This run uses the ASAP7 PDK with modified .lib files. The gates' delay, capacitance and power values were changed, so the results differ from those of the original ASAP7. The other PDK files (.lef, .gds, wire RC) are unchanged.

### config.mk
export PLATFORM = asap7
export DESIGN_NAME = vjtag_debug_bridge
export DESIGN_NICKNAME = d
export VERILOG_FILES = /design/src/rtl/vjtag_debug_bridge.sv
export SDC_FILE = /design/constraint.sdc
export NUM_CORES = 1
export LEC_CHECK = 0
export ABC_AREA = 0
export BC_NLDM_LIB_FILES = /design/modified/asap7sc7p5t_AO_RVT_FF_nldm_211120.lib /design/modified/asap7sc7p5t_INVBUF_RVT_FF_nldm_220122.lib /design/modified/asap7sc7p5t_OA_RVT_FF_nldm_211120.lib /design/modified/asap7sc7p5t_SIMPLE_RVT_FF_nldm_211120.lib /design/modified/asap7sc7p5t_SEQ_RVT_FF_nldm_220123.lib
export BUFFER_PORTS_ARGS = -buffer_cell BUFx2_ASAP7_75t_R
export CORE_MARGIN = 1
export CORE_UTILIZATION = 45
export CORNER = BC
export DETAILED_ROUTE_END_ITERATION = 8
export PLACE_DENSITY_LB_ADDON = 0.05
export SKIP_CTS_REPAIR_TIMING = 1
export SLEW_MARGIN = 0
export SYNTH_ARGS = -nofsm -noshare
export SYNTH_HDL_FRONTEND = slang
export SYNTH_SLANG_ARGS = --single-unit
### constraint.sdc
# times in ps, capacitances in fF
create_clock -name clock -period 690 [get_ports clock]
set_input_delay 138 -clock clock [delete_from_list [all_inputs] [get_ports clock]]
set_output_delay 138 -clock clock [all_outputs]
set_load 2 [all_outputs]
### src/rtl/vjtag_debug_bridge.sv
// vjtag_debug_bridge: virtual JTAG TAP-side responder. It decodes the
// instruction register, runs a 32-bit data shift register with a
// length that depends on the instruction, and turns WRITE/READ
// update-DR events into byte requests on a debug memory port.
// Everything runs in the tck domain, which drives `clock`.
module vjtag_debug_bridge #(
  parameter logic [31:0] IDCODE = 32'h4E45_5301
) (
  input  logic        clock,
  input  logic        reset,
  input  logic        tdi,
  output logic        tdo,
  input  logic [23:0] ir_in,
  output logic [23:0] ir_out,
  input  logic        virtual_state_cdr,
  input  logic        virtual_state_sdr,
  input  logic        virtual_state_e1dr,
  input  logic        virtual_state_pdr,
  input  logic        virtual_state_e2dr,
  input  logic        virtual_state_udr,
  input  logic        virtual_state_cir,
  input  logic        virtual_state_uir,
  output logic        mem_req_valid,
  input  logic        mem_req_ready,
  output logic        mem_req_write,
  output logic [15:0] mem_req_addr,
  output logic [7:0]  mem_req_wdata,
  input  logic        mem_resp_valid,
  input  logic [7:0]  mem_resp_rdata
);

  typedef enum logic [2:0] {
    INS_BYPASS,
    INS_IDCODE,
    INS_SET_ADDR,
    INS_WRITE,
    INS_READ,
    INS_STATUS
  } instr_e;

  typedef enum logic [1:0] {
    ST_IDLE,
    ST_REQ,
    ST_WAIT
  } req_state_e;

  instr_e     instr;
  req_state_e state_q;
  req_state_e state_next;

  logic [31:0] sr;
  logic [31:0] sr_capture;
  logic [31:0] sr_shift;
  logic [15:0] addr;
  logic [7:0]  rdata_q;
  logic        rd_valid;
  logic        overrun;
  logic        busy;
  logic        is_mem_op;
  logic        issue;

  // The exit/pause states and IR-side strobes carry no action here; the
  // upper IR bits are reserved. Folding them keeps them visibly consumed.
  logic unused_inputs;
  assign unused_inputs = ^{ir_in[23:8], virtual_state_e1dr, virtual_state_pdr,
                           virtual_state_e2dr, virtual_state_cir, virtual_state_uir};

  assign busy      = (state_q != ST_IDLE);
  assign is_mem_op = (instr == INS_WRITE) || (instr == INS_READ);
  assign issue     = virtual_state_udr && is_mem_op && !busy;

  // Instruction decode straight from ir_in; unknown codes act as BYPASS.
  always_comb begin
    // NOTE: every always_comb output gets a default first so no path can
    // leave it unassigned, which would otherwise infer a latch.
    instr = INS_BYPASS;
    case (ir_in[7:0])
      8'h01:   instr = INS_IDCODE;
      8'h02:   instr = INS_SET_ADDR;
      8'h03:   instr = INS_WRITE;
      8'h04:   instr = INS_READ;
      8'h05:   instr = INS_STATUS;
      default: instr = INS_BYPASS;
    endcase
  end

  // Capture value and LSB-first shift value; tdi enters at bit L-1.
  always_comb begin
    sr_capture = 32'h0;
    sr_shift   = {1'b0, sr[31:1]};
    case (instr)
      INS_IDCODE: begin
        sr_capture   = IDCODE;
        sr_shift[31] = tdi;
      end
      INS_SET_ADDR: begin
        sr_capture   = {16'h0, addr};
        sr_shift[15] = tdi;
      end
      INS_WRITE: begin
        sr_capture  = 32'h0;
        sr_shift[7] = tdi;
      end
      INS_READ: begin
        sr_capture  = {24'h0, rdata_q};
        sr_shift[7] = tdi;
      end
      INS_STATUS: begin
        sr_capture  = {24'h0, 5'b0, overrun, rd_valid, busy};
        sr_shift[7] = tdi;
      end
      default: begin
        sr_capture  = 32'h0;
        sr_shift[0] = tdi;
      end
    endcase
  end

  // Shift register, tdo, status register and the address/data datapath.
  always_ff @(posedge clock) begin
    // NOTE: sequential state uses non-blocking assignments so every
    // register samples the pre-edge values, independent of statement order.
    if (reset) begin
      // NOTE: the shift register is reset along with the status state even
      // though its contents are reloaded on every capture; this keeps tdo
      // deterministic straight out of reset.
      sr            <= 32'h0;
      tdo           <= 1'b0;
      ir_out        <= 24'h0;
      addr          <= 16'h0;
      rdata_q       <= 8'h0;
      rd_valid      <= 1'b0;
      overrun       <= 1'b0;
      mem_req_write <= 1'b0;
      mem_req_addr  <= 16'h0;
      mem_req_wdata <= 8'h0;
    end else begin
      tdo    <= sr[0];
      ir_out <= {16'h0, 5'b0, overrun, rd_valid, busy};

      if (virtual_state_cdr) begin
        sr <= sr_capture;
      end else if (virtual_state_sdr) begin
        sr <= sr_shift;
      end

      if (virtual_state_udr) begin
        case (instr)
          INS_SET_ADDR: addr <= sr[15:0];
          INS_STATUS:   if (sr[2]) overrun <= 1'b0;
          INS_WRITE, INS_READ: begin
            if (busy) begin
              overrun <= 1'b1;
            end else begin
              mem_req_write <= (instr == INS_WRITE);
              mem_req_addr  <= addr;
              addr          <= addr + 16'd1;
              if (instr == INS_WRITE) mem_req_wdata <= sr[7:0];
              else                    rd_valid      <= 1'b0;
            end
          end
          default: ;
        endcase
      end

      // Responses only count while a read is outstanding.
      if (state_q == ST_WAIT && mem_resp_valid) begin
        rdata_q  <= mem_resp_rdata;
        rd_valid <= 1'b1;
      end
    end
  end

  // Request FSM state register.
  always_ff @(posedge clock) begin
    if (reset) state_q <= ST_IDLE;
    else       state_q <= state_next;
  end

  // Request FSM next state; valid is asserted for the whole REQ state.
  always_comb begin
    state_next    = state_q;
    mem_req_valid = 1'b0;
    case (state_q)
      ST_IDLE: if (issue) state_next = ST_REQ;
      ST_REQ: begin
        mem_req_valid = 1'b1;
        if (mem_req_ready) state_next = mem_req_write ? ST_IDLE : ST_WAIT;
      end
      ST_WAIT: if (mem_resp_valid) state_next = ST_IDLE;
      default: state_next = ST_IDLE;
    endcase
  end

endmodule

### asap7_excerpts/config.mk
# Excerpt of asap7/config.mk
# The design's config.mk overrides what is set with ?=.
export DONT_USE_CELLS          = *x1p*_ASAP7* *xp*_ASAP7*
export DONT_USE_CELLS          += SDF* ICG*
export MIN_ROUTING_LAYER       ?= M2
export MIN_CLK_ROUTING_LAYER   ?= M4
export MAX_ROUTING_LAYER       ?= M7
### asap7_excerpts/tech.lef
# Excerpt of asap7/lef/asap7_tech_1x_201209.lef
LAYER M1
  TYPE ROUTING ;
  DIRECTION VERTICAL ;
  PITCH 0.036 ;
  WIDTH 0.018 ;
END M1
LAYER M2
  TYPE ROUTING ;
  DIRECTION HORIZONTAL ;
  WIDTH 0.018 ;
  PITCH 0.045 0.036 ;
END M2
LAYER M3
  TYPE ROUTING ;
  DIRECTION VERTICAL ;
  PITCH 0.036 ;
  WIDTH 0.018 ;
END M3
LAYER M4
  TYPE ROUTING ;
  DIRECTION HORIZONTAL ;
  PITCH 0.048 ;
  WIDTH 0.024 ;
END M4
LAYER M5
  TYPE ROUTING ;
  DIRECTION VERTICAL ;
  PITCH 0.048 ;
  WIDTH 0.024 ;
END M5
LAYER M6
  TYPE ROUTING ;
  DIRECTION HORIZONTAL ;
  PITCH 0.064 ;
  WIDTH 0.032 ;
END M6
LAYER M7
  TYPE ROUTING ;
  DIRECTION VERTICAL ;
  PITCH 0.064 ;
  WIDTH 0.032 ;
  TYPE ROUTING ;
  DIRECTION VERTICAL ;
END M7
# Excerpt of asap7/lef/asap7sc7p5t_28_R_1x_220121a.lef
SITE asap7sc7p5t
  CLASS CORE ;
  SIZE 0.054 BY 0.270 ;
END asap7sc7p5t
### asap7_excerpts/setRC.tcl
# Excerpt of asap7/setRC.tcl
# kohm/um and fF/um, for estimates until the routed wires are extracted.
set_layer_rc -layer M2 -resistance 4.62311E-02 -capacitance 1.84542E-01
set_layer_rc -layer M3 -resistance 3.63251E-02 -capacitance 1.53955E-01
set_layer_rc -layer M4 -resistance 2.03083E-02 -capacitance 1.89434E-01
set_layer_rc -layer M5 -resistance 1.93005E-02 -capacitance 1.71593E-01
set_layer_rc -layer M6 -resistance 1.18619E-02 -capacitance 1.76146E-01
set_layer_rc -layer M7 -resistance 1.25311E-02 -capacitance 1.47030E-01
set_wire_rc -signal -resistance 3.23151E-02 -capacitance 1.73323E-01
set_wire_rc -clock -resistance 5.13971E-02 -capacitance 1.44549E-01
### asap7_excerpts/modified/cells.lib
/* modified .lib (not the original values) */
/* Excerpt of the modified library that the flow read. It holds, for a selection of cell families,
   the type with the most instances after synthesis. Some cells of the worst setup path after layout
   are included. Some of that path's arcs have their delay table, with only the index points near
   the path's slews and loads. The other tables are samples, cut to their first index points. Units
   and nominal conditions, the same in each file, are given once. Other cells, attributes and tables
   are omitted. */
/* /design/modified/asap7sc7p5t_AO_RVT_FF_nldm_211120.lib (modified) */
library (asap7sc7p5t_AO_RVT_FF_nldm_211120) {
  delay_model : table_lookup;
  capacitive_load_unit (1,ff);
  leakage_power_unit : "1pW";
  time_unit : "1ps";
  voltage_unit : "1V";
  nom_voltage : 0.77;
  lu_table_template (delay_template_7x7_x1) {
    variable_1 : input_net_transition;
    variable_2 : total_output_net_capacitance;
  }
  cell (AO21x1_ASAP7_75t_R) {
    area : 0.08748;
    leakage_power () {
      value : 69.7128;
    }
    pin (Y) {
      direction : output;
      function : "(A1 * A2) + (B)";
      timing () {
        related_pin : "A1";
        timing_sense : positive_unate;
        timing_type : combinational;
        cell_rise (delay_template_7x7_x1) {
          index_1 ("5, 10, 20");
          index_2 ("0.72, 1.44, 2.88");
          values ( \
            "21.0424, 24.9243, 31.8773", \
            "22.5407, 26.4289, 33.3727", \
            "25.0214, 28.9807, 35.9984" \
          );
        }
      }
    }
    pin (A1) {
      direction : input;
      capacitance : 0.582808;
    }
    pin (A2) {
      direction : input;
      capacitance : 0.596123;
    }
    pin (B) {
      direction : input;
      capacitance : 0.596395;
    }
  }
}
/* /design/modified/asap7sc7p5t_INVBUF_RVT_FF_nldm_220122.lib (modified) */
library (asap7sc7p5t_INVBUF_RVT_FF_nldm_211120) {
  lu_table_template (delay_template_7x7_x1) {
    variable_1 : input_net_transition;
    variable_2 : total_output_net_capacitance;
  }
  cell (BUFx2_ASAP7_75t_R) {
    area : 0.0729;
    leakage_power () {
      value : 103.505;
    }
    pin (Y) {
      direction : output;
      function : "A";
      timing () {
        related_pin : "A";
        timing_sense : positive_unate;
        timing_type : combinational;
        cell_fall (delay_template_7x7_x1) {
          index_1 ("5, 10, 20");
          index_2 ("2.88, 5.76, 11.52");
          values ( \
            "25.9051, 32.2389, 43.7626", \
            "28.6269, 34.912, 46.4322", \
            "33.8298, 40.1194, 51.5696" \
          );
        }
      }
    }
    pin (A) {
      direction : input;
      capacitance : 0.732843;
    }
  }
  cell (INVx1_ASAP7_75t_R) {
    area : 0.04374;
    leakage_power () {
      value : 37.1825;
    }
    pin (Y) {
      direction : output;
      function : "!A";
      timing () {
        related_pin : "A";
        timing_sense : negative_unate;
        timing_type : combinational;
        cell_rise (delay_template_7x7_x1) {
          index_1 ("5, 10");
          index_2 ("0.72, 1.44");
          values ( \
            "6.69248, 9.2372", \
            "8.59699, 11.4041" \
          );
        }
      }
    }
    pin (A) {
      direction : input;
      capacitance : 0.806785;
    }
  }
}
/* /design/modified/asap7sc7p5t_OA_RVT_FF_nldm_211120.lib (modified) */
library (asap7sc7p5t_OA_RVT_FF_nldm_211120) {
  lu_table_template (delay_template_7x7_x1) {
    variable_1 : input_net_transition;
    variable_2 : total_output_net_capacitance;
  }
  power_lut_template (power_template_7x7_x1) {
    variable_1 : input_transition_time;
    variable_2 : total_output_net_capacitance;
  }
  cell (OA211x2_ASAP7_75t_R) {
    area : 0.11664;
    leakage_power () {
      value : 102.179;
    }
    pin (Y) {
      direction : output;
      function : "(A1 * B * C) + (A2 * B * C)";
      timing () {
        related_pin : "A2";
        timing_sense : positive_unate;
        timing_type : combinational;
        cell_fall (delay_template_7x7_x1) {
          index_1 ("40, 80, 160, 320");
          index_2 ("1.44, 2.88");
          values ( \
            "53.543, 58.1305", \
            "67.5149, 72.3836", \
            "87.7214, 93.0398", \
            "117.541, 123.427" \
          );
        }
      }
      internal_power () {
        related_pin : "C";
        when : "(!A1 * A2 * B)";
        rise_power (power_template_7x7_x1) {
          index_1 ("5, 10");
          index_2 ("1.44, 2.88");
          values ( \
            "0.203172, 0.208483", \
            "0.201288, 0.206419" \
          );
        }
      }
    }
    pin (A1) {
      direction : input;
      capacitance : 0.497873;
    }
    pin (A2) {
      direction : input;
      capacitance : 0.524785;
    }
    pin (B) {
      direction : input;
      capacitance : 0.402056;
    }
    pin (C) {
      direction : input;
      capacitance : 0.41148;
    }
  }
}
/* /design/modified/asap7sc7p5t_SIMPLE_RVT_FF_nldm_211120.lib (modified) */
library (asap7sc7p5t_SIMPLE_RVT_FF_nldm_250407) {
  lu_table_template (delay_template_7x7) {
    variable_1 : input_net_transition;
    variable_2 : total_output_net_capacitance;
  }
  power_lut_template (power_template_7x7) {
    variable_1 : input_transition_time;
    variable_2 : total_output_net_capacitance;
  }
  cell (AND2x2_ASAP7_75t_R) {
    area : 0.08748;
    cell_leakage_power : 100.528;
    leakage_power () {
      value : 100.528;
    }
    pin (Y) {
      direction : output;
      function : "(A * B)";
      timing () {
        related_pin : "A";
        timing_sense : positive_unate;
        timing_type : combinational;
        cell_rise (delay_template_7x7) {
          index_1 ("5, 10, 20");
          index_2 ("1.44, 2.88");
          values ( \
            "18.4713, 21.6342", \
            "19.7043, 22.8641", \
            "21.9046, 25.0812" \
          );
        }
      }
    }
    pin (A) {
      direction : input;
      capacitance : 0.678632;
    }
    pin (B) {
      direction : input;
      capacitance : 0.692413;
    }
  }
  cell (NAND2x1_ASAP7_75t_R) {
    area : 0.08748;
    cell_leakage_power : 111.725;
    leakage_power () {
      value : 111.725;
    }
    pin (Y) {
      direction : output;
      function : "(!A) + (!B)";
      timing () {
        related_pin : "A";
        timing_sense : negative_unate;
        timing_type : combinational;
        cell_rise (delay_template_7x7) {
          index_1 ("5, 10, 20");
          index_2 ("0.72, 1.44, 2.88");
          values ( \
            "8.76308, 11.0256, 15.4237", \
            "10.6152, 12.8913, 17.3193", \
            "13.8926, 16.6007, 21.2033" \
          );
        }
      }
    }
    pin (A) {
      direction : input;
      capacitance : 1.43504;
    }
    pin (B) {
      direction : input;
      capacitance : 1.43713;
    }
  }
  cell (NOR2x1_ASAP7_75t_R) {
    area : 0.08748;
    cell_leakage_power : 35.3221;
    leakage_power () {
      value : 35.3221;
    }
    pin (Y) {
      direction : output;
      function : "(!A * !B)";
    }
    pin (A) {
      direction : input;
      capacitance : 1.43806;
    }
    pin (B) {
      direction : input;
      capacitance : 1.45753;
    }
  }
  cell (NOR2x2_ASAP7_75t_R) {
    area : 0.1458;
    pin (Y) {
      direction : output;
      function : "(!A * !B)";
      timing () {
        related_pin : "A";
        timing_sense : negative_unate;
        timing_type : combinational;
        cell_fall (delay_template_7x7) {
          index_1 ("40, 80, 160");
          index_2 ("11.52, 23.04, 46.08");
          values ( \
            "39.2877, 57.2689, 92.4798", \
            "51.301, 73.3572, 109.501", \
            "67.4046, 96.3398, 141.328" \
          );
        }
      }
      timing () {
        related_pin : "B";
        timing_sense : negative_unate;
        timing_type : combinational;
        cell_rise (delay_template_7x7) {
          index_1 ("40, 80, 160");
          index_2 ("11.52, 23.04, 46.08");
          values ( \
            "39.7095, 59.5239, 98.2509", \
            "51.4744, 75.7563, 115.42", \
            "66.8562, 98.862, 147.9" \
          );
        }
      }
    }
    pin (A) {
      direction : input;
      capacitance : 2.78297;
    }
    pin (B) {
      direction : input;
      capacitance : 2.93909;
    }
  }
  cell (OR3x1_ASAP7_75t_R) {
    area : 0.08748;
    cell_leakage_power : 105.57;
    leakage_power () {
      value : 105.57;
    }
    pin (Y) {
      direction : output;
      function : "(A) + (B) + (C)";
      internal_power () {
        related_pin : "C";
        rise_power (power_template_7x7) {
          index_1 ("5, 10, 20");
          index_2 ("0.72, 1.44");
          values ( \
            "0.474639, 0.490171", \
            "0.462823, 0.475174", \
            "0.451739, 0.462783" \
          );
        }
      }
    }
    pin (A) {
      direction : input;
      capacitance : 0.634084;
    }
    pin (B) {
      direction : input;
      capacitance : 0.594791;
    }
    pin (C) {
      direction : input;
      capacitance : 0.62688;
    }
  }
  cell (OR4x1_ASAP7_75t_R) {
    area : 0.10206;
    pin (Y) {
      direction : output;
      function : "(A) + (B) + (C) + (D)";
      timing () {
        related_pin : "D";
        timing_sense : positive_unate;
        timing_type : combinational;
        cell_fall (delay_template_7x7) {
          index_1 ("20, 40, 80");
          index_2 ("5.76, 11.52, 23.04");
          values ( \
            "67.5049, 89.5526, 131.586", \
            "71.519, 93.5919, 135.607", \
            "77.4091, 99.838, 142.019" \
          );
        }
      }
    }
    pin (A) {
      direction : input;
      capacitance : 0.637222;
    }
    pin (B) {
      direction : input;
      capacitance : 0.595236;
    }
    pin (C) {
      direction : input;
      capacitance : 0.593964;
    }
    pin (D) {
      direction : input;
      capacitance : 0.61153;
    }
  }
  cell (OR5x1_ASAP7_75t_R) {
    area : 0.11664;
    pin (Y) {
      direction : output;
      function : "(A) + (B) + (C) + (D) + (E)";
      timing () {
        related_pin : "E";
        timing_sense : positive_unate;
        timing_type : combinational;
        cell_fall (delay_template_7x7) {
          index_1 ("5, 10, 20");
          index_2 ("1.44, 2.88, 5.76");
          values ( \
            "54.1061, 62.1426, 75.404", \
            "55.3973, 63.4508, 76.7022", \
            "57.6701, 65.7123, 78.944" \
          );
        }
      }
    }
    pin (A) {
      direction : input;
      capacitance : 0.55032;
    }
    pin (B) {
      direction : input;
      capacitance : 0.506804;
    }
    pin (C) {
      direction : input;
      capacitance : 0.50486;
    }
    pin (D) {
      direction : input;
      capacitance : 0.505254;
    }
    pin (E) {
      direction : input;
      capacitance : 0.5448;
    }
  }
  cell (TIELOx1_ASAP7_75t_R) {
    area : 0.04374;
    cell_leakage_power : 1.20633;
    leakage_power () {
      value : 1.20633;
    }
    pin (L) {
      direction : output;
      function : "0";
    }
  }
}
/* /design/modified/asap7sc7p5t_SEQ_RVT_FF_nldm_220123.lib (modified) */
library (asap7sc7p5t_SEQ_RVT_FF_nldm_220123) {
  lu_table_template (delay_template_7x7) {
    variable_1 : input_net_transition;
    variable_2 : total_output_net_capacitance;
  }
  power_lut_template (passive_power_template_7x1) {
    variable_1 : input_transition_time;
  }
  cell (DFFHQNx1_ASAP7_75t_R) {
    area : 0.2916;
    leakage_power () {
      value : 141.656;
    }
    pin (QN) {
      direction : output;
      function : "IQN";
      timing () {
        related_pin : "CLK";
        timing_sense : non_unate;
        timing_type : rising_edge;
        cell_rise (delay_template_7x7) {
          index_1 ("5, 10, 20");
          index_2 ("0.72, 1.44, 2.88");
          values ( \
            "35.4426, 38.9405, 44.6595", \
            "37.0942, 40.5503, 46.2758", \
            "39.7863, 43.2863, 49.0042" \
          );
        }
      }
    }
    pin (CLK) {
      direction : input;
      capacitance : 0.657733;
      internal_power () {
        when : "(!D * !QN)";
        fall_power (passive_power_template_7x1) {
          index_1 ("5, 10, 20");
          values ( \
            "0.927021, 0.919538, 0.912879" \
          );
        }
      }
    }
    pin (D) {
      direction : input;
      capacitance : 0.782901;
    }
    ff (IQN,IQNN) {
      clocked_on : "CLK";
      next_state : "!D";
    }
  }
}
(results with the modified .lib)
Word-level counts from Yosys, hierarchy flattened. Index checks and enable logic that the tools add are counted.

Flip-flop bits (word level): 110. Word-level logic and storage cells: 79.

$add $sub $neg: 1. Reduce and logical (&&, ||, !) cells: 21. Equal/unequal tests: 20. Bitwise operators: 1. Multiplexer cells: 24.

Operators by type and width (count): 31-bit one-hot mux with 4 select lines (1); 32-bit 2-to-1 mux (2); 16-bit one-hot mux with 2 select lines (1); 16-bit by 1-bit adder with 16-bit output, second input constant (1); 8-bit by 2-bit equality test with 1-bit output, second input constant (2); 8-bit by 3-bit equality test with 1-bit output, second input constant (2); 16-bit 2-to-1 mux (1); 3-bit one-hot mux with 5 select lines (1); 1-bit 2-to-1 mux (12); 2-bit inequality test, second input constant (6); 4-bit AND reduction (3); 2-bit nonzero test (6); 3-bit AND reduction (3); 8-bit by 1-bit equality test with 1-bit output, second input constant (1); 2-bit 2-to-1 mux (4); 3-bit by 2-bit equality test with 1-bit output, second input constant (2); 3-bit equality test, second input constant (2); 2-bit one-hot mux with 3 select lines (1); 5-bit OR reduction (1); 2-bit by 1-bit inequality test with 1-bit output, second input constant (2); 3-bit by 1-bit equality test with 1-bit output, second input constant (1); 1-bit logical AND (3); 3-bit OR reduction (1); 2-bit by 1-bit equality test with 1-bit output, second input constant (1); other kinds (7) (7).

Logic depth before layout (Yosys ltp).
Depth in word-level cells: 8. Gate-level depth with buffers: 9. Mapped depth without buffers: 6.

Least setup slack after synthesis. OpenSTA, ideal clock, no wires.

Path kind: in2reg. Start: input ir_in[3]. End: register mem_req_addr[10]. Arrival time: 418.3 ps. Stages: 7. Path buffers: 2. Data required time: 677.2 ps. Path slack: 258.9 ps. Setup time: 12.8 ps. Cells stage by stage: OR5x1 OR4x1 BUFx6f NOR2x2 NOR2x2 BUFx6f OA211x2.

Longest elaborated chain between the ends: 5. Elaborated cells between the ends (all ways): 10.

Ends and longest elaborated chain: start, declared (RTL line 13) `input logic [23:0] ir_in,`; 8-bit by 3-bit equality test with 1-bit output (tied with other cells) (RTL line 77) `case (ir_in[7:0])`; 3-bit one-hot mux with 5 select lines * (RTL line 77); 3-bit equality test or 3-bit by 2-bit equality test with 1-bit output (tied branches) (RTL line 148) `case (instr)`; 2-bit OR reduction * (RTL line 148); 3-bit AND reduction (no source line) *; end signal, assigned (RTL line 156) `mem_req_addr <= addr;`; end, declared (RTL line 26) `output logic [15:0] mem_req_addr,`.

Mark *: on every way between the ends. The rest lies on a longest branch, timed or not. A chain may end at the register's enable or synchronous reset.

Worst setup path after layout.
Start: input ir_in[3]. End: register mem_req_addr[7].

The elaborated chain is that of the path after synthesis.

Use of the excerpt's cells after synthesis.
Cells by type: DFFHQNx1 (count 89, area 25.952 um^2); INVx1 (count 66, area 2.887 um^2); OA211x2 (count 51, area 5.949 um^2); BUFx2 (count 49, area 3.572 um^2); OR3x1 (count 47, area 4.112 um^2); AO21x1 (count 40, area 3.499 um^2); NAND2x1 (count 33, area 2.887 um^2); NOR2x1 (count 29, area 2.537 um^2); AND2x2 (count 22, area 1.925 um^2); OR4x1 (count 8, area 0.816 um^2); OR5x1 (count 5, area 0.583 um^2); NOR2x2 (count 2, area 0.292 um^2); TIELOx1 (count 1, area 0.044 um^2); other types (19) (count 105, area 11.737 um^2); total (count 547, area 66.791 um^2).

Worst setup path after layout, arc by arc. With extracted wires. A load is pins plus wire; the timer also models wire resistance, so a delay can differ from the table's value at that load.

Path kind: in2reg. Input arrival: 138.0 ps.

Arc by arc: BUFx2 (pins A->Y, edge in and out fall->fall, wire delay to the input 0.1 ps, input slew 0.2 ps, output load 2.90 fF, arc delay 23.2 ps, arrival at the output 161.3 ps); OR5x1 (pins E->Y, edge in and out fall->fall, wire delay to the input 0.2 ps, input slew 17.7 ps, output load 5.26 fF, arc delay 75.5 ps, arrival at the output 237.0 ps); OR4x1 (pins D->Y, edge in and out fall->fall, wire delay to the input 0.9 ps, input slew 56.1 ps, output load 11.02 fF, arc delay 93.2 ps, arrival at the output 331.1 ps); NOR2x2 (pins B->Y, edge in and out fall->rise, wire delay to the input 0.9 ps, input slew 98.9 ps, output load 19.33 fF, arc delay 70.7 ps, arrival at the output 402.7 ps); NOR2x2 (pins A->Y, edge in and out rise->fall, wire delay to the input 2.8 ps, input slew 109.4 ps, output load 14.18 fF, arc delay 61.5 ps, arrival at the output 467.1 ps); OA211x2 (pins A2->Y, edge in and out fall->fall, wire delay to the input 4.8 ps, input slew 87.4 ps, output load 0.83 fF, arc delay 67.3 ps, arrival at the output 539.2 ps).

Arrival time: 539.3 ps. Data required time: 773.3 ps. Path slack: 234.1 ps.

(results with the modified .lib)
==> results.sh <==
export IMPL_port_buffers=53
export IMPL_grt_max_degree=49
export IMPL_synthesis_area_um2=66.79
export IMPL_num_rows=44
export IMPL_instances_no_fill=670
export IMPL_cts_max_level=3
export IMPL_final_setup_skew_ps=7.341
export IMPL_critical_path_slowest_cell="OR4x1"
export IMPL_ioPinCount=96
export IMPL_fin_setup_tns_ps=0
export IMPL_async_reset_ff_share_pct=0
export IMPL_cts_root_buf="BUFx4"
export IMPL_first_pass_iters=4
export IMPL_max_freq_mhz=2193
export IMPL_hold_violations=0
export IMPL_path_class="in2reg"
export IMPL_topRoutingLayerUsed="M5"
export IMPL_vias=4802
export IMPL_route_m3_wl_um=642
export IMPL_setup_worst_path_start="ir_in[3]"
export IMPL_hold_path_class="reg2reg"
export IMPL_nets=622
export IMPL_powerDensity_nw_per_um2=5970
export IMPL_grt_pass1_wl_um=2248
export IMPL_critPathMaxStageDelay_ps=93
export IMPL_syn_inst=547
export IMPL_drv_slew=0
export IMPL_routedWlPerCell_um=2.151
export IMPL_start_util_pct=46.27
export IMPL_die_x_um=14.18
export IMPL_p_leak_nw=49.55
export IMPL_cts_tree="built"
export IMPL_tightest_slew_ps=282.7
export IMPL_r2r_start="addr[0]$_SDFFE_PP0P_"
export IMPL_ir_drop_mv=1.700
export IMPL_drt_total_wl_um=1441
export IMPL_grt_usage_pct=9.010
export IMPL_outcome="complete, no violations"
export IMPL_min_from="overrun$_SDFFE_PP0P_"
export IMPL_cp_max_fo=19
export IMPL_die_area_um2=201.1
export IMPL_fin_crit_ps=455.9
export IMPL_dr_wl_m4_um=108
export IMPL_m2_length_um=649
export IMPL_ant_nets=0
export IMPL_setup_violations=0
export IMPL_ys_warn_count=1
export IMPL_first_iter_violations=163
export IMPL_placed_cells=654
export IMPL_first_global_vias=4384
export IMPL_hpwl_um=978.5
export IMPL_clock_sinks=89
export IMPL_final_period_utilization_pct=66.07
export IMPL_cts_buffers=9
export IMPL_r2r_slack_ps=324
export IMPL_cp_required_ps=773
export IMPL_critPathArrivalTime_ps=539
export IMPL_syn2layout_area_growth_pct=7.378
export IMPL_drc=0
export IMPL_clkLatencyLatePin_ps=92
export IMPL_nFillCells=773
export IMPL_clkTransAtPathRegs_ps=39
export IMPL_clockBufferDepth=2
export IMPL_yosysUniqueCellTypes=32
export IMPL_die_h_um=14.18
export IMPL_hold_end="ir_out[2]$_SDFF_PP0_"
export IMPL_avgSynthCellArea_um2=0.1221
export IMPL_maxSlewHeadroom_pct=11.64
export IMPL_crit_chain="BUFx2 > OR5x1 > OR4x1 > NOR2x2 > NOR2x2 > OA211x2"
export IMPL_ys_seq_area_share_pct=38.86
export IMPL_synth_seq_cells=89
export IMPL_endpoint_kind="flip-flop"
export IMPL_rsz0062_at_grt="false"
export IMPL_startpoint_type="input pin"
export IMPL_hold_path_depth=1
export IMPL_viasPerCell=7.167
export IMPL_layout_drive_gt1_share_pct=32.65
export IMPL_diodes=0
export IMPL_ys_flop_type="DFFHQNx1"
export IMPL_worstReg2RegEnd="addr[13]$_SDFFE_PP0P_"
export IMPL_cp_num_buf_inv=1
export IMPL_cap_violations=0
export IMPL_place_congestion=0.5520
export IMPL_reg2regPathDepth=6
export IMPL_crit_family="simple AND/OR/NAND/NOR gates"
export IMPL_cpMostUsedCell="NOR2x2"
export IMPL_coreArea_um2=144.3
export IMPL_grt_remaining_overflow=0
worst max-delay path by stage:
stage / slack [ps] / cells past startpoint / end
finish: 234 / 6 / mem_req_addr[7]$_SDFFE_PP0P_
global route: 233 / 6 / mem_req_addr[7]$_SDFFE_PP0P_
CTS: 242 / 6 / mem_req_addr[4]$_SDFFE_PP0P_
detailed placement: 144 / 6 / mem_req_addr[6]$_SDFFE_PP0P_
global placement: 143 / 6 / mem_req_addr[7]$_SDFFE_PP0P_
floorplan: 259 / 7 / mem_req_addr[10]$_SDFFE_PP0P_
Yosys cell counts, types with 6 or more instances:
| cell type | n | area, µm² |
|---|---|---|
| NAND2x1 | 33 | 2.887 |
| AND2x2 | 22 | 1.925 |
| AO32x1 | 8 | 0.9331 |
| OAI21x1 | 13 | 1.516 |
| INVx1 | 66 | 2.887 |
| AO21x1 | 40 | 3.499 |
| OR4x1 | 8 | 0.8165 |
| OA21x2 | 28 | 2.858 |
| AOI21x1 | 6 | 0.6998 |
| DFFHQNx1 | 89 | 25.95 |
| BUFx2 | 49 | 3.572 |
| AND3x1 | 11 | 0.9623 |
| BUFx3 | 6 | 0.5249 |
| OR3x1 | 47 | 4.112 |
| OR2x2 | 10 | 0.8748 |
| NOR2x1 | 29 | 2.537 |
| OA211x2 | 51 | 5.949 |
metrics by stage:
| step | utilization, % | area (µm²) | hold slack (ps) | power [W] | worst slack (ps) |
|---|---|---|---|---|---|
| 2_1_floorplan | - | 67.67 | 44.66 | 0.0002922 | 258.9 |
| 3_3_place_gp | 48.47 | 69.97 | 47.76 | 0.0002951 | 143.1 |
| 3_5_place_dp | 48.47 | 69.97 | 47.36 | 0.0002952 | 143.6 |
| 4_1_cts | 49.69 | 71.72 | 49.05 | 0.0004294 | 242.1 |
| 5_1_grt | 49.69 | 71.72 | 50.41 | 0.0004370 | 233.1 |
| 6_report | 49.69 | 71.72 | 49.79 | 0.0004282 | 234.1 |
registers in the layout, indices dropped and copies added (netlist names):
register and count:
rd_valid 1, mem_req_wdata 8, overrun 1, rdata_q 8
addr 16, mem_req_addr 16, ir_out 3, sr 32
tdo 1, mem_req_write 1, state_q 2
routing by layer:
metal  vias to the layer above  track usage (%)
M7                           -                0
M6                           0                0
M5                           0            2.816
M4                          45            2.618
M3                         244            16.27
M2                        2609            22.42
M1                        1904                -
worst register-to-register path, stage by stage (launching register included):
cell      delay, ps
DFFHQNx1         59
OR3x1            67
OR4x1            69
OR3x1            51
OR4x1            50
OAI21x1          13
AO32x1           44
logic make-up after synthesis:
group | count (synthesis) | share of synthesized area, %
other | 1 | 0.06549
AND/OR/NAND/NOR | 170 | 23.01
flip-flops | 89 | 38.86
AO/OA/AOI/OAI | 163 | 27.09
buffers and inverters | 124 | 10.98
power breakdown:
| group | leakage, nW | switching, W | internal (W) |
|---|---|---|---|
| sequential | 13.8 | 0.00000259 | 0.000250 |
| clock | 1.60 | 0.0000836 | 0.0000584 |
| combinational | 34.2 | 0.0000196 | 0.0000141 |
cell usage in the layout, fill, tap and decap left out:
| master | n |
|---|---|
| OR2x2 | 10 |
| NOR3x1 | 1 |
| OAI21x1 | 13 |
| BUFx2 | 53 |
| DFFHQNx1 | 89 |
| NOR2x1 | 29 |
| AOI211x1 | 5 |
| OA21x2 | 28 |
| AND4x1 | 1 |
| AND5x1 | 1 |
| OR5x1 | 5 |
| INVx5 | 1 |
| OR4x1 | 8 |
| INVx3 | 2 |
| INVx1 | 66 |
| AO221x1 | 1 |
| OA22x2 | 3 |
| OR3x1 | 47 |
| AO22x1 | 3 |
| NAND2x1 | 33 |
| BUFx4 | 9 |
| BUFx12 | 1 |
| BUFx4f | 3 |
| AO32x1 | 8 |
| INVx2 | 1 |
| OA211x2 | 51 |
| AND2x2 | 22 |
| AOI21x1 | 6 |
| TIELOx1 | 21 |
| OA33x2 | 1 |
| OAI22x1 | 3 |
| NOR2x2 | 2 |
| BUFx3 | 3 |
| AND3x1 | 11 |
| AOI221x1 | 1 |
| AO21x1 | 40 |
final cells by class:
type | instances | area, µm² | share of cell area (%)
multi-input combinational | 333 | 33.46 | 46.66
sequential | 89 | 25.95 | 36.19
timing repair buffer | 56 | 4.126 | 5.753
inverter | 67 | 2.945 | 4.107
tap | 88 | 2.566 | 3.578
clock buffer | 13 | 1.502 | 2.094
tie | 21 | 0.9185 | 1.281
clock inverter | 3 | 0.2479 | 0.3456
(Power assumes the default switching activity.)
